===== src/rtl/mem_arb_pkg.sv =====
// ============================================================================
// mem_arb_pkg : shared state encoding and default widths for mem_arbiter
// Rev 1.0
// ============================================================================
`default_nettype none

package mem_arb_pkg;

  localparam int unsigned DEF_ADDR_W = 16;
  localparam int unsigned DEF_DATA_W = 32;

  typedef enum logic [1:0] {
    IDLE   = 2'd0,
    ACCESS = 2'd1,
    RESP   = 2'd2
  } arb_state_e;

endpackage

`default_nettype wire


===== src/rtl/mem_arbiter_if.sv =====
// ============================================================================
// mem_arbiter_if : two requester ports plus the single-port memory bus
// Rev 1.0
// ============================================================================
`default_nettype none

interface mem_arbiter_if
  import mem_arb_pkg::*;
#(
  parameter int ADDR_W = DEF_ADDR_W,
  parameter int DATA_W = DEF_DATA_W
) ();

  logic              req0, req1;
  logic              wr0, wr1;
  logic [ADDR_W-1:0] addr0, addr1;
  logic [DATA_W-1:0] wdata0, wdata1;
  logic              ack0, ack1;
  logic [DATA_W-1:0] rdata0, rdata1;
  logic [ADDR_W-1:0] mem_addr;
  logic [DATA_W-1:0] mem_data;
  logic              mem_rd, mem_wr, mem_en;
  logic [DATA_W-1:0] mem_out;
  logic              busy;

  modport slave (
    input  req0, req1, wr0, wr1, addr0, addr1, wdata0, wdata1, mem_out,
    output ack0, ack1, rdata0, rdata1, mem_addr, mem_data,
           mem_rd, mem_wr, mem_en, busy
  );

  modport master (
    output req0, req1, wr0, wr1, addr0, addr1, wdata0, wdata1, mem_out,
    input  ack0, ack1, rdata0, rdata1, mem_addr, mem_data,
           mem_rd, mem_wr, mem_en, busy
  );

endinterface

`default_nettype wire


===== src/rtl/mem_arbiter_rr_arb2.sv =====
// ============================================================================
// rr_arb2 : combinational two-way round-robin pick
// Rev 1.0
// ============================================================================
`default_nettype none

module rr_arb2 (
  input  wire logic [1:0] req_i,
  input  wire logic       last_i,
  output logic            grant_o
);

  // A lone request wins outright; a tie goes to the port not served last.
  assign grant_o = (req_i == 2'b11) ? ~last_i : req_i[1];

endmodule

`default_nettype wire


===== src/rtl/mem_arbiter.sv =====
// ============================================================================
// mem_arbiter : two-port round-robin arbiter onto one synchronous memory port
// Rev 1.0
// ============================================================================
`default_nettype none

module mem_arbiter
  import mem_arb_pkg::*;
#(
  parameter int ADDR_W = DEF_ADDR_W,
  parameter int DATA_W = DEF_DATA_W
) (
  input  wire logic     clk,
  input  wire logic     rst_n,
  mem_arbiter_if.slave  bus
);

  arb_state_e        state_q, state_d;
  logic              last_q, last_d;
  logic              gnt_q, gnt_d;
  logic              wr_q, wr_d;
  logic [ADDR_W-1:0] addr_q, addr_d;
  logic [DATA_W-1:0] wdata_q, wdata_d;
  logic [DATA_W-1:0] rdata0_q, rdata1_q;

  logic [1:0]        req_vec;
  logic              win;

  // The port being acknowledged still holds req this cycle; mask it out.
  always_comb begin
    req_vec = {bus.req1, bus.req0};
    if (state_q == RESP) begin
      req_vec[gnt_q] = 1'b0;
    end
  end

  rr_arb2 u_rr_arb2 (
    .req_i   (req_vec),
    .last_i  (last_q),
    .grant_o (win)
  );

  always_comb begin
    state_d = state_q;
    last_d  = last_q;
    gnt_d   = gnt_q;
    wr_d    = wr_q;
    addr_d  = addr_q;
    wdata_d = wdata_q;
    case (state_q)
      IDLE, RESP: begin
        if (|req_vec) begin
          state_d = ACCESS;
          last_d  = win;
          gnt_d   = win;
          wr_d    = win ? bus.wr1    : bus.wr0;
          addr_d  = win ? bus.addr1  : bus.addr0;
          wdata_d = win ? bus.wdata1 : bus.wdata0;
        end else begin
          state_d = IDLE;
        end
      end
      ACCESS:  state_d = RESP;
      default: state_d = IDLE;
    endcase
  end

  always_ff @(posedge clk or negedge rst_n) begin
    if (!rst_n) begin
      state_q <= IDLE;
      last_q  <= 1'b1;
      gnt_q   <= 1'b0;
      wr_q    <= 1'b0;
      addr_q  <= '0;
      wdata_q <= '0;
    end else begin
      state_q <= state_d;
      last_q  <= last_d;
      gnt_q   <= gnt_d;
      wr_q    <= wr_d;
      addr_q  <= addr_d;
      wdata_q <= wdata_d;
    end
  end

  always_ff @(posedge clk or negedge rst_n) begin
    if (!rst_n) begin
      rdata0_q <= '0;
      rdata1_q <= '0;
    end else if (state_q == ACCESS && !wr_q) begin
      if (gnt_q) begin
        rdata1_q <= bus.mem_out;
      end else begin
        rdata0_q <= bus.mem_out;
      end
    end
  end

  // Strobes decode straight from state so an async reset kills them at once.
  always_comb begin
    bus.mem_en   = (state_q == ACCESS);
    bus.mem_wr   = (state_q == ACCESS) &&  wr_q;
    bus.mem_rd   = (state_q == ACCESS) && !wr_q;
    bus.mem_addr = addr_q;
    bus.mem_data = wdata_q;
    bus.ack0     = (state_q == RESP) && !gnt_q;
    bus.ack1     = (state_q == RESP) &&  gnt_q;
    bus.rdata0   = rdata0_q;
    bus.rdata1   = rdata1_q;
    bus.busy     = (state_q != IDLE);
  end

endmodule

`default_nettype wire


===== src/flat_wrapper.sv =====
// flat-port wrapper written by rule: the top's interface ports become plain ports
module mem_arbiter_flat import mem_arb_pkg::*;
#(
  parameter int ADDR_W = DEF_ADDR_W,
  parameter int DATA_W = DEF_DATA_W
)
  (clk, rst_n, bus_req0, bus_req1, bus_wr0, bus_wr1, bus_addr0, bus_addr1, bus_wdata0, bus_wdata1, bus_mem_out, bus_ack0, bus_ack1, bus_rdata0, bus_rdata1, bus_mem_addr, bus_mem_data, bus_mem_rd, bus_mem_wr, bus_mem_en, bus_busy);
  mem_arbiter_if #(.ADDR_W(ADDR_W), .DATA_W(DATA_W)) bus_i ();
  input  wire logic clk;
  input  wire logic rst_n;
  input wire logic [$bits(bus_i.req0)-1:0] bus_req0;
  input wire logic [$bits(bus_i.req1)-1:0] bus_req1;
  input wire logic [$bits(bus_i.wr0)-1:0] bus_wr0;
  input wire logic [$bits(bus_i.wr1)-1:0] bus_wr1;
  input wire logic [$bits(bus_i.addr0)-1:0] bus_addr0;
  input wire logic [$bits(bus_i.addr1)-1:0] bus_addr1;
  input wire logic [$bits(bus_i.wdata0)-1:0] bus_wdata0;
  input wire logic [$bits(bus_i.wdata1)-1:0] bus_wdata1;
  input wire logic [$bits(bus_i.mem_out)-1:0] bus_mem_out;
  output wire logic [$bits(bus_i.ack0)-1:0] bus_ack0;
  output wire logic [$bits(bus_i.ack1)-1:0] bus_ack1;
  output wire logic [$bits(bus_i.rdata0)-1:0] bus_rdata0;
  output wire logic [$bits(bus_i.rdata1)-1:0] bus_rdata1;
  output wire logic [$bits(bus_i.mem_addr)-1:0] bus_mem_addr;
  output wire logic [$bits(bus_i.mem_data)-1:0] bus_mem_data;
  output wire logic [$bits(bus_i.mem_rd)-1:0] bus_mem_rd;
  output wire logic [$bits(bus_i.mem_wr)-1:0] bus_mem_wr;
  output wire logic [$bits(bus_i.mem_en)-1:0] bus_mem_en;
  output wire logic [$bits(bus_i.busy)-1:0] bus_busy;
  assign bus_i.req0 = bus_req0;
  assign bus_i.req1 = bus_req1;
  assign bus_i.wr0 = bus_wr0;
  assign bus_i.wr1 = bus_wr1;
  assign bus_i.addr0 = bus_addr0;
  assign bus_i.addr1 = bus_addr1;
  assign bus_i.wdata0 = bus_wdata0;
  assign bus_i.wdata1 = bus_wdata1;
  assign bus_i.mem_out = bus_mem_out;
  assign bus_ack0 = bus_i.ack0;
  assign bus_ack1 = bus_i.ack1;
  assign bus_rdata0 = bus_i.rdata0;
  assign bus_rdata1 = bus_i.rdata1;
  assign bus_mem_addr = bus_i.mem_addr;
  assign bus_mem_data = bus_i.mem_data;
  assign bus_mem_rd = bus_i.mem_rd;
  assign bus_mem_wr = bus_i.mem_wr;
  assign bus_mem_en = bus_i.mem_en;
  assign bus_busy = bus_i.busy;
  mem_arbiter #(.ADDR_W(ADDR_W), .DATA_W(DATA_W)) u_core (.clk(clk), .rst_n(rst_n), .bus(bus_i));
endmodule

===== config.mk =====
export PLATFORM = ihp-sg13g2
export DESIGN_NAME = mem_arbiter_flat
export DESIGN_NICKNAME = d
export VERILOG_FILES = /design/src/rtl/mem_arb_pkg.sv /design/src/rtl/mem_arbiter_if.sv /design/src/rtl/mem_arbiter_rr_arb2.sv /design/src/rtl/mem_arbiter.sv /design/src/flat_wrapper.sv
export SDC_FILE = /design/constraint.sdc
export NUM_CORES = 1
export LEC_CHECK = 0
export BUFFER_PORTS_ARGS = -buffer_cell sg13g2_buf_4
export CAP_MARGIN = 0
export CORE_MARGIN = 25
export CORE_UTILIZATION = 52
export CTS_BUF_LIST = sg13g2_buf_4
export DETAILED_ROUTE_END_ITERATION = 10
export PLACE_DENSITY = 0.87
export SETUP_SLACK_MARGIN = 0.02
export SKIP_CTS_REPAIR_TIMING = 1
export SLEW_MARGIN = 10
export SYNTH_ARGS = -nofsm -noshare
export SYNTH_HDL_FRONTEND = slang
export SYNTH_SLANG_ARGS = --single-unit
export TNS_END_PERCENT = 10

===== constraint.sdc =====
create_clock -name clk -period 1.7 [get_ports clk]
set_clock_uncertainty 0.2 [all_clocks]
set_input_delay 0.34 -clock clk [delete_from_list [all_inputs] [get_ports clk]]
set_output_delay 0.34 -clock clk [all_outputs]
set_load 0.02 [all_outputs]

Yosys cells after proc, flatten, opt, wreduce, memory -nomap -nowiden
Cells that the tools add are included.

storage, ports and cells
  input bits = 134
  output and inout bits = 118
  bits in registers = 117

operators by class
  magnitude comparators = 2
  reductions and logical operators = 14
  bitwise gates (word level) = 4
  eq/ne operators = 3
  multiplexer cells = 9

operator list
  cell                                                  count
  two-way mux 32 bit                                    1
  two-way mux 16 bit                                    1
  AND reduction 2 bit                                   3
  logical AND 1 bit                                     5
  equality test 2 bit (second input constant)           2
  two-way mux 1 bit                                     4
  one-hot mux 2 bit (2 select lines)                    1
  OR reduction 2 bit                                    2
  bitwise AND 2 bit                                     1
  equality test 2 x 1 -> 1 bit (second input constant)  1
  logical NOT 1 bit                                     2
  logical NOT 2 bit                                     1
  < comparator 1 x 2 -> 1 bit (second input constant)   1
  two-way mux 2 bit                                     1
  NOT 1 bit                                             2
  NOT 2 bit                                             1
  nonzero test 2 bit                                    1
  demux 1 bit (select 1 bit)                            1
  >= comparator 1 bit (second input constant)           1

Longest topological paths before layout
Gate-level depths: netlist of the first run.

  word-level depth = 10
  depth in mapped cells = 6
  mapped depth without buffers = 5

Modules after synthesis
A second synthesis of the first run with hierarchy kept.

unflattened totals
  cell total of the unflattened synthesis = 515
  area total of the unflattened synthesis = 10628.8 µm²

modules (own cells, without submodules)
  module       seq. area each (µm²)  area an instance (µm²)  cells an instance  instances
  mem_arbiter  5731.7                10607.0                 513                1
  rr_arb2      0.0                   21.8                    2                  1

Worst setup path before layout of the first run
Ideal clock, no wire load.

  path kind = input to register
  from = input port bus_req0
  to = register u_core.addr_q[0], in the netlist u_core.bus.mem_addr[0]
  setup slack = 0.457 ns
  data required time = 1.372 ns
  setup time = 0.128 ns
  stages on the path = 6
  buffers on the path = 2
  arrival = 0.916 ns
  cells stage by stage = nor2b_1 a221oi_1 buf_1 buf_1 a22oi_1 o21ai_1

between the ends
  word-level cells in the longest chain between the ends = 5
  elaborated cells on any way between the ends = 7
  those cells by class = eq/ne (1); mux (3); bitwise (1); reduce/logical (2)

RTL lines
  item                                RTL line                   source
  start: declaration                  flat_wrapper.sv:11         input wire logic [$bits(bus_i.req0)-1:0] bus_req0;
  bitwise AND 2 bit (no source line)  --
  two-way mux 2 bit *                 mem_arbiter.sv:32          if (state_q == RESP) begin
  equality test 2 bit                 mem_arbiter_rr_arb2.sv:14  assign grant_o = (req_i == 2'b11) ? ~last_i : req_i[1];
  two-way mux 1 bit                   mem_arbiter_rr_arb2.sv:14
  two-way mux 16 bit                  mem_arbiter.sv:57          addr_d = win ? bus.addr1 : bus.addr0;
  end signal: assignment              mem_arbiter.sv:81          addr_q <= addr_d;
  end: declaration                    mem_arbiter.sv:22          logic [ADDR_W-1:0] addr_q, addr_d;

Mark *: on every way between the ends. The rest lies on a longest branch, timed or not.
A chain may end at the register's enable or synchronous reset.

Worst setup path in the final report of the first run
  from = register u_core.gnt_q
  to = register u_core.wdata_q[17], in the netlist u_core.bus.mem_data[17]

between the ends
  word-level cells in the longest chain between the ends = 10
  elaborated cells on any way between the ends = 13
  those cells by class = order compare (2); eq/ne (1); mux (5); bitwise (2); reduce/logical (3)

RTL lines
  item                                                                                      RTL line                   source
  start: declaration                                                                        mem_arbiter.sv:20          logic gnt_q, gnt_d;
  start signal: assignment                                                                  mem_arbiter.sv:79          gnt_q <= gnt_d;
  < comparator 1 x 2 -> 1 bit (implied by the code) or >= comparator 1 bit (tied branches)  mem_arbiter.sv:33          req_vec[gnt_q] = 1'b0;
  logical AND 1 bit (implied by the code)                                                   mem_arbiter.sv:33
  two-way mux 1 bit (implied by the code)                                                   mem_arbiter.sv:33
  demux 1 bit (select 1 bit) *                                                              mem_arbiter.sv:33
  NOT 2 bit (no source line) *                                                              --
  bitwise AND 2 bit (no source line) *                                                      --
  two-way mux 2 bit *                                                                       mem_arbiter.sv:32
  equality test 2 bit                                                                       mem_arbiter_rr_arb2.sv:14
  two-way mux 1 bit                                                                         mem_arbiter_rr_arb2.sv:14
  two-way mux 32 bit                                                                        mem_arbiter.sv:58          wdata_d = win ? bus.wdata1 : bus.wdata0;
  end signal: assignment                                                                    mem_arbiter.sv:82          wdata_q <= wdata_d;
  end: declaration                                                                          mem_arbiter.sv:23          logic [DATA_W-1:0] wdata_q, wdata_d;

Marked as above.

==> results of run 1 <==
## cell usage in the layout, fill, tap and decap left out
cell	instances
a21o_1	2
nand2b_2	1
a22oi_1	49
nor2_1	4
mux2_1	62
inv_1	64
a221oi_1	1
nand3b_1	1
nand2_1	1
nor3_2	1
buf_2	10
buf_8	5
or2_2	1
nor2b_1	1
or3_1	1
dlygate4sd3_1	119
and4_1	1
buf_1	37
nor2_2	1
a21oi_1	1
o21ai_1	49
buf_4	302
dfrbpq_1	117
nand2_2	1
nand2b_1	2
mux2_2	2
## report_power, final
group | total, W | internal (W) | switching (W)
logic | 0.00519 | 0.00256 | 0.00263
registers | 0.00632 | 0.00562 | 0.000700
clock network | 0.00196 | 0.00107 | 0.000890
total | 0.0135 | 0.00925 | 0.00422
## final timing paths
kind / startpoint / slack (ns) / cells past startpoint / endpoint
min reg2reg: u_core.bus.mem_data[29]$_DFFE_PN0P_ / 0.11 / 2 / u_core.bus.mem_data[29]$_DFFE_PN0P_
min in group asynchronous: rst_n / 0.10 / 2 / u_core.bus.mem_addr[12]$_DFFE_PN0P_
max: u_core.gnt_q$_DFFE_PN0P_ / 0.06 / 7 / u_core.bus.mem_data[17]$_DFFE_PN0P_
min: bus_wdata0[2] / -0.003 / 3 / u_core.bus.mem_data[2]$_DFFE_PN0P_
max in group asynchronous: rst_n / 0.74 / 3 / u_core.bus.rdata0[3]$_DFFE_PN0P_
max reg2reg: u_core.gnt_q$_DFFE_PN0P_ / 0.06 / 7 / u_core.bus.mem_data[17]$_DFFE_PN0P_
## layout make-up
| class | instances | area, µm² |
|---|---|---|
| Sequential cell | 117 | 5730 |
| Multi-Input combinational cell | 182 | 2360 |
| Timing Repair Buffer | 424 | 6090 |
| Clock inverter | 11 | 59.9 |
| Clock buffer | 49 | 711 |
| Fill cell | 228 | 744 |
| Inverter | 53 | 288 |
## cell usage after synthesis
| master | count | area [µm²] |
|---|---|---|
| and4_1 | 1 | 14.5 |
| buf_1 | 7 | 50.8 |
| inv_1 | 53 | 288 |
| o21ai_1 | 49 | 445 |
| mux2_1 | 62 | 1120 |
| a221oi_1 | 1 | 14.5 |
| nor2_1 | 4 | 29.0 |
| buf_2 | 10 | 90.7 |
| nand2b_2 | 1 | 14.5 |
| nor2_2 | 1 | 10.9 |
| nand2b_1 | 2 | 18.1 |
| nor3_2 | 1 | 16.3 |
| nand2_1 | 1 | 7.26 |
| a21oi_1 | 1 | 9.07 |
| nand2_2 | 1 | 10.9 |
| or3_1 | 1 | 12.7 |
| buf_8 | 3 | 70.8 |
| a22oi_1 | 49 | 532 |
| nor2b_1 | 1 | 9.07 |
| mux2_2 | 2 | 39.9 |
| or2_2 | 1 | 10.9 |
| nand3b_1 | 1 | 12.7 |
| buf_4 | 3 | 43.5 |
| a21o_1 | 2 | 25.4 |
| dfrbpq_1 | 117 | 5730 |
## tightest hold or removal path, cell delays in order
cell and delay [ns]:
buf_4 0.06, a22oi_1 0.08, o21ai_1 0.05
## state kept, by name (all words and copies together) (netlist names)
signal and flops:
u_core.bus.mem_data 32, u_core.bus.rdata0 32, u_core.bus.rdata1 32, u_core.bus.mem_addr 16, u_core.state_q 2, u_core.gnt_q 1
u_core.last_q 1, u_core.wr_q 1
## cells by family (layout without fill, tap and decap cells)
| kind of cell | Yosys count | count (layout) | synth area share [%] |
|---|---|---|---|
| mux | 64 | 64 | 13.5 |
| flops | 117 | 117 | 66.4 |
| buf+inv | 76 | 537 | 6.31 |
| simple gates | 16 | 16 | 1.93 |
| compound gates | 102 | 102 | 11.9 |
## layer usage
layer | wire, µm | GRT usage, % | vias up
Metal1 | - | - | 2323
Metal3 | 15100 | 18.1 | 458
Metal2 | 17400 | 26.1 | 2738
Metal4 | 3660 | 0 | 20
Metal5 | 156 | 0 | -
## stage by stage
stage          setup WS (ns)  utilization [%]
3_3_place_gp           0.202             78.4
6_report              0.0593             95.3
3_5_place_dp           0.166             78.4
4_1_cts                0.144             83.2
5_1_grt              -0.0590             95.3
2_1_floorplan          0.457                -
==> flow_summary.toml, run 1 <==
[run_status]
status = "finished with violations"
violations = "negative hold slack, max-fanout violations"

[cts]
cts.sinks = 117
cts.reportedPaths.clkPinSlew_ns = 0.04
cts_buffer_depth = 3
cts_buffers = 49
cts_root_buf = "buf_4"
clk_latency_ns = 0.37
htreeDepth = 5
cts_tree = "built"

[timing]
finalSetupTns_ns = 0
hold-worst-slack_ns = -0.00347
drv_fanout = 1
period_minus_slack_ns = 1.64
setup_viol = 0
slew_violations = 0
timing_worst_slew_pin_value_ns = 0.345
max_freq_mhz = 609
slew_headroom_pct = 86.2
fin_crit_sh_pct = 96.5
hold_viol_final = 1

[placement]
dp_cells = 657
dpl_cell_area_um2 = 12500
gp_congestion = 0.621
dp.final_hpwl_um = 20700
port_buffers = 251

[drt]
wl_um = 36300
viasPerCell = 6.63
wl_per_cell_um = 43.4
postRouteAntennaNets = 0
drc = 0
via_count = 5539
first_iter_violations = 644
first_pass_iters = 5

[floorplan]
initial_core_util_pct = 54.0
core_area_um2 = 16000
dieArea_um2 = 32000
die_w_um = 179
boundaryPins = 252
die_h_um = 179
tap_cells = 0
rows = 33

[synthesis]
syn_avg_cell_area_um2 = 23.0
synthesis.area_um2 = 8630
syn_nets = 509
netlist-cell-type-count = 25
synthCells = 375
seq_area_frac_synth_pct = 66.4
yosys_warnings = 1
ys_ff_latch = 117

[setup_path]
crit_required_ns = 1.73
cp_slowest_cell = "dfrbpq_1"
slowest_delay_ns = 0.28
critPathKind = "register to register"
crit_buf_inv = 3
crit_family = "buffers and inverters"
worstPathMaxFanout = 8
start_kind = "register"
end_kind = "register"
crit_arrival_ns = 1.67
path_cells = "nand2_1 > a21oi_1 > or3_1 > inv_1 > buf_8 > buf_1 > o21ai_1"

[global_routing]
overflow = 0
grt_pass1_vias = 4516
grt_pass1_wl_um = 37200
grt_max_degree = 17
grt_usage_pct = 10.8
antenna_found_initial = 0

[min_path]
min_path_type = "primary input to register"

[finish]
drive_above_1_share_pct = 38.8
area_growth_pct = 76.5
design_area_um2 = 15200
diodes = 0
final_cells = 836
num-nets-final = 961

[power_and_ir_drop]
power_w = 0.0135
p_leak_nw = 266
vdd.ir_drop.worst_v = 0.0132
power_density_nw_per_um2 = 884

[run]
drv_cap = 0
Power figures use the tool's default switching activity.
==> run 2: changes to the inputs <==
--- a/config.mk
+++ b/config.mk
@@ -6,7 +6,8 @@
 export NUM_CORES = 1
 export LEC_CHECK = 0
 export BUFFER_PORTS_ARGS = -buffer_cell sg13g2_buf_4
-export CAP_MARGIN = 0
+export CAP_MARGIN = 20
+export CORE_ASPECT_RATIO = 1.1
 export CORE_MARGIN = 25
 export CORE_UTILIZATION = 52
 export CTS_BUF_LIST = sg13g2_buf_4
==> run 2 against run 1 <==
The flow finishes with violations (max-fanout violations). Die area about the same. Maximum frequency decreased by 1.4%. Combinational power about the same. Setup slack got worse by 0.024 ns. Highest routed layer unchanged. Global-route usage increased by 0.077 points. Register-to-register slack got worse by 0.02 ns. Design area increased by 0.79%. Non-clock buffer count increased by 10. Count of clock-buffer cells in the layout unchanged. Total power increased by 0.74%. Sequential share of layout area decreased by 0.29 points. Largest power group unchanged. Sequential power about the same.
==> flow_summary.toml, run 2 (synthesis gave the netlist of run 1 again) <==
[floorplan]
boundaryPins = 252
initial_core_util_pct = 53.3
rows = 35
die_h_um = 185
dieArea_um2 = 32000
core_area_um2 = 16200
die_w_um = 173
tap_cells = 0

[finish]
final_common_cell = "buf_4"
final_cell_mix = "301 x buf_4, 129 x dlygate4sd3_1, 117 x dfrbpq_1, 64 x inv_1, 62 x mux2_1"
area_growth_pct = 77.9
num-nets-final = 971
diodes = 0
final_core_util_pct = 94.9
drive_above_1_share_pct = 37.7

[timing]
slew_headroom_pct = 84.1
fin_crit_sh_pct = 97.9
fin_ws_ns = 0.0356
timing_worst_slew_pin_value_ns = 0.399
max_freq_mhz = 601
drv_fanout = 1
setup_viol = 0
hold_viol_final = 0
period_minus_slack_ns = 1.66
slew_violations = 0

[drt]
first_pass_iters = 5
route.metal4.wl_um = 4370
wl_metal3_um = 14900
via_count = 5678
first_iter_violations = 657
wl_per_cell_um = 45.5
postRouteAntennaNets = 0
drc = 0
highest_layer = "Metal5"
viasPerCell = 6.71
wl_metal2_um = 19300
wl_um = 38500

[setup_path]
worstPathMaxFanout = 8
crit_arrival_ns = 1.71
critPathKind = "register to register"
path_cells = "nand2b_1 > and4_1 > buf_8 > a22oi_1 > dlygate4sd3_1 > o21ai_1"
reg2reg_to = "u_core.bus.mem_data[10]$_DFFE_PN0P_"
crit_required_ns = 1.74
cp_slowest_cell = "dlygate4sd3_1"
rr_worst_depth = 6
start_kind = "register"
end_kind = "register"
r2r-start = "u_core.gnt_q$_DFFE_PN0P_"
crit_start = "u_core.gnt_q$_DFFE_PN0P_"
slowest_delay_ns = 0.41
regToRegSetupSlack_ns = 0.04

[run]
drv_cap = 0

[power_and_ir_drop]
power_density_nw_per_um2 = 883
vdd.ir_drop.worst_v = 0.0141
p_leak_nw = 273

[min_path]
min_path_type = "primary input to register"
min_from = "bus_wdata1[9]"
whs_path_depth = 3
hold_path_end = "u_core.bus.mem_data[9]$_DFFE_PN0P_"

[cts]
cts.sinks = 117
clk_latency_ns = 0.38
htreeDepth = 5
cts.reportedPaths.clkPinSlew_ns = 0.04
cts_buffers = 49
cts_tree = "built"
cts_root_buf = "buf_4"
cts_buffer_depth = 3

[placement]
port_buffers = 251
dp.final_hpwl_um = 21100
gp_congestion = 0.604
dp_slack_ns = 0.0136

[global_routing]
grt_pass1_vias = 4439
overflow = 0
grt_usage_pct = 10.9
antenna_found_initial = 0
grt_max_degree = 17
grt_pass1_wl_um = 38000

[run_status]
status = "finished with violations"
violations = "max-fanout violations"
run 2: cell count changes in the layout (fill, tap and decap cells not counted), sizes merged:
cell | previous run | this run
dlygate4sd3 | 119 | 129
run 2: worst max path at each step:
stage / end / slack [ns]
after floorplan: u_core.bus.mem_addr[0]$_DFFE_PN0P_ / 0.46
after global placement: u_core.bus.mem_addr[13]$_DFFE_PN0P_ / 0.09
final: u_core.bus.mem_data[10]$_DFFE_PN0P_ / 0.04
after CTS: bus_mem_rd / 0.16
after global routing: u_core.bus.mem_addr[11]$_DFFE_PN0P_ / -0.05
after detailed placement: u_core.bus.mem_data[1]$_DFFE_PN0P_ / 0.01
run 2: power by group:
part,internal [W],switching (W)
combinational,0.00254,0.00267
sequential,0.00562,0.000719
clock,0.00107,0.000947
total,0.00923,0.00434
run 2: worst max-delay path: cells and delay by family, from the launching register on:
| kind | cells | cell delay (ns) |
|---|---|---|
| AO/OA/AOI/OAI | 2 | 0.11 |
| AND/OR/NAND/NOR | 2 | 0.42 |
| buffers and inverters | 2 | 0.54 |
| flip-flops | 1 | 0.26 |
run 2: cell type report:
cell class	count	area, µm²
clock inverter	11	59.9
clock buffer	49	711
multi-input combinational	182	2360
timing repair buffer	434	6210
inverter	53	288
fill	236	831
sequential	117	5730
run 2: per-layer routing:
metal   vias up  track usage, %
Metal1     2355               -
Metal2     2891            28.1
Metal3      428            16.9
Metal4        4          0.0988
Metal5        -               0
run 2: metrics by stage:
| step | area (µm²) | hold WS (ns) | cells | power, W | TNS [ns] |
|---|---|---|---|---|---|
| CTS | 13300 | -0.0567 | 717 | 0.0127 | 0 |
| detailed placement | 12500 | 0.0939 | 657 | 0.0108 | 0 |
| global route | 15400 | -0.0224 | 846 | 0.0140 | -0.0962 |
| floorplan | 8630 | 0.102 | 375 | 0.00829 | 0 |
| finish | 15400 | 0.0199 | 846 | 0.0136 | 0 |
| global placement | 12500 | 0.0911 | 657 | 0.0107 | 0 |
==> run 3: changes to the inputs <==
--- a/config.mk
+++ b/config.mk
@@ -7,7 +7,7 @@
 export LEC_CHECK = 0
 export BUFFER_PORTS_ARGS = -buffer_cell sg13g2_buf_4
 export CAP_MARGIN = 20
-export CORE_ASPECT_RATIO = 1.1
+export CORE_ASPECT_RATIO = 1.2
 export CORE_MARGIN = 25
 export CORE_UTILIZATION = 52
 export CTS_BUF_LIST = sg13g2_buf_4
==> constraint.sdc (replaced) <==
create_clock -name clk -period 2.1 [get_ports clk]
set_clock_uncertainty 0.2 [all_clocks]
set_input_delay 0.42 -clock clk [delete_from_list [all_inputs] [get_ports clk]]
set_output_delay 0.42 -clock clk [all_outputs]
set_load 0.02 [all_outputs]
==> run 3 against run 2 <==
The run still ends with max-fanout violations unresolved. Die area grew 0.12%. Count of clock-buffer cells in the layout unchanged. Cell count shrank 14%. Non-clock buffer count decreased by 122. Design area shrank 14%. Sequential share of layout area up 6.0 points. Critical endpoint is now bus_mem_rd. Highest routed layer unchanged.
==> flow_summary.toml, run 3 (synthesis gave the netlist of run 1 again) <==
[global_routing]
busiest_layer = "Metal2"
use_metal4_pct = 0.379
grt_pass1_wl_um = 39200
antenna_found_initial = 0
metal2_usage_pct = 29.5
grt_max_degree = 17
overflow = 0
grt_pass1_vias = 4552
grt_usage_pct = 11.4
grt_util_metal3_pct = 17.1

[setup_path]
path_cells = "nand2b_2 > nor2_2 > buf_4"
end_kind = "output pin"
crit_arrival_ns = 1.01
critPathKind = "register to output pin"
crit_family = "simple AND/OR/NAND/NOR gates"
cp_slowest_cell = "dfrbpq_1"
crit_buf_inv = 1
slowest_delay_ns = 0.24
start_kind = "register"
worstPathMaxFanout = 7
crit_required_ns = 1.48

[power_and_ir_drop]
vdd.ir_drop.worst_v = 0.0112
power_density_nw_per_um2 = 774
p_leak_nw = 310

[drt]
postRouteAntennaNets = 0
first_pass_iters = 4
viasPerCell = 5.96
wl_um = 27200
drc = 0
via_count = 4317
first_iter_violations = 318
wl_per_cell_um = 37.5

[timing]
finalSetupTns_ns = 0
setup_viol = 0
timing_worst_slew_pin_value_ns = 0.336
max_freq_mhz = 614
slew_headroom_pct = 86.6
rsz0062_at_grt = "no"
period_minus_slack_ns = 1.63
hold_viol_final = 0
drv_fanout = 1
slew_violations = 0
fin_crit_sh_pct = 77.6

[floorplan]
boundaryPins = 252
rows = 36
tap_cells = 0
dieArea_um2 = 32000
core_area_um2 = 15900
initial_core_util_pct = 54.2
die_h_um = 191
die_w_um = 168

[finish]
seq_area_um2 = 5730
final_cell_mix = "300 x buf_4, 117 x dfrbpq_1, 64 x inv_1, 62 x mux2_1, 58 x buf_1"
num-nets-final = 849
diodes = 0
n_fill_cell = 517
multi_input_area_um2 = 2360
final_core_util_pct = 83.1
area_growth_pct = 53.4
drive_above_1_share_pct = 42.7
final_common_cell = "buf_4"

[cts]
cts_buffers = 49
htreeDepth = 5
cts.sinks = 117
clk_latency_ns = 0.38
cts_tree = "built"
cts_buffer_depth = 3
cts_root_buf = "buf_4"
cts.reportedPaths.clkPinSlew_ns = 0.04

[run]
drv_cap = 0

[run_status]
violations = "max-fanout violations"
status = "finished with violations"

[placement]
port_buffers = 251
dp.final_hpwl_um = 22000
gp_congestion = 0.628

[min_path]
min_path_type = "primary input to register"
==> run 3: changes by cell type in the layout (fill, tap and decap cells not counted) <==
cell / before / now
dlygate4sd3_1: 129 / 1
buf_4: 301 / 300
buf_1: 42 / 58
buf_2: 8 / 2
buf_8: 3 / 0
==> run 3: area by class of cell <==
class,instances,area share [%]
sequential,117,43.3
clock buffer,49,5.37
clock inverter,11,0.452
timing repair buffer,312,30.9
multi-input combinational,182,17.8
inverter,53,2.18
==> run 3: worst paths after layout <==
check	cells after the start	end	slack, ns	startpoint
min in group asynchronous	2	u_core.bus.rdata1[4]$_DFFE_PN0P_	0.22	rst_n
max	3	bus_mem_rd	0.47	u_core.state_q[1]$_DFF_PN0_
min reg2reg	2	u_core.bus.mem_data[26]$_DFFE_PN0P_	0.10	u_core.bus.mem_data[26]$_DFFE_PN0P_
max in group asynchronous	4	u_core.bus.rdata1[2]$_DFFE_PN0P_	1.07	rst_n
min	2	u_core.bus.rdata1[7]$_DFFE_PN0P_	0.04	bus_mem_out[7]
max reg2reg	6	u_core.bus.mem_data[10]$_DFFE_PN0P_	0.51	u_core.state_q[1]$_DFF_PN0_
==> run 3: stage by stage <==
| stage | setup slack, ns | hold WS (ns) | total power [W] | instance area [µm²] | instances |
|---|---|---|---|---|---|
| detailed placement | 0.284 | 0.0946 | 0.00875 | 12500 | 663 |
| global route | 0.344 | 0.00237 | 0.0107 | 13200 | 724 |
| CTS | 0.456 | 0.0238 | 0.0103 | 13200 | 723 |
| floorplan | 0.777 | 0.102 | 0.00671 | 8630 | 375 |
| finish | 0.470 | 0.0401 | 0.0103 | 13200 | 724 |
| global placement | 0.333 | 0.0917 | 0.00859 | 12500 | 663 |
==> run 3: power by group <==
part | total [W] | internal, W | switching (W)
registers | 0.00501 | 0.00455 | 0.000459
logic | 0.00374 | 0.00188 | 0.00186
clock network | 0.00150 | 0.000864 | 0.000640
total | 0.0103 | 0.00730 | 0.00296
==> run 3: routing by layer <==
metal | vias to the layer above | part of all wire (%) | routed length [µm]
Metal5 | - | 0.055 | 15
Metal4 | 2 | 3.6 | 975
Metal3 | 137 | 43 | 11600
Metal2 | 2078 | 54 | 14600
Metal1 | 2100 | - | -
==> run 3: worst register-to-register path, delay by kind of cell (launching register included) <==
family          cells  stage delay [ns]
compound gates      3             0.48
buf+inv             2             0.45
flops               1             0.26
simple gates        1             0.06
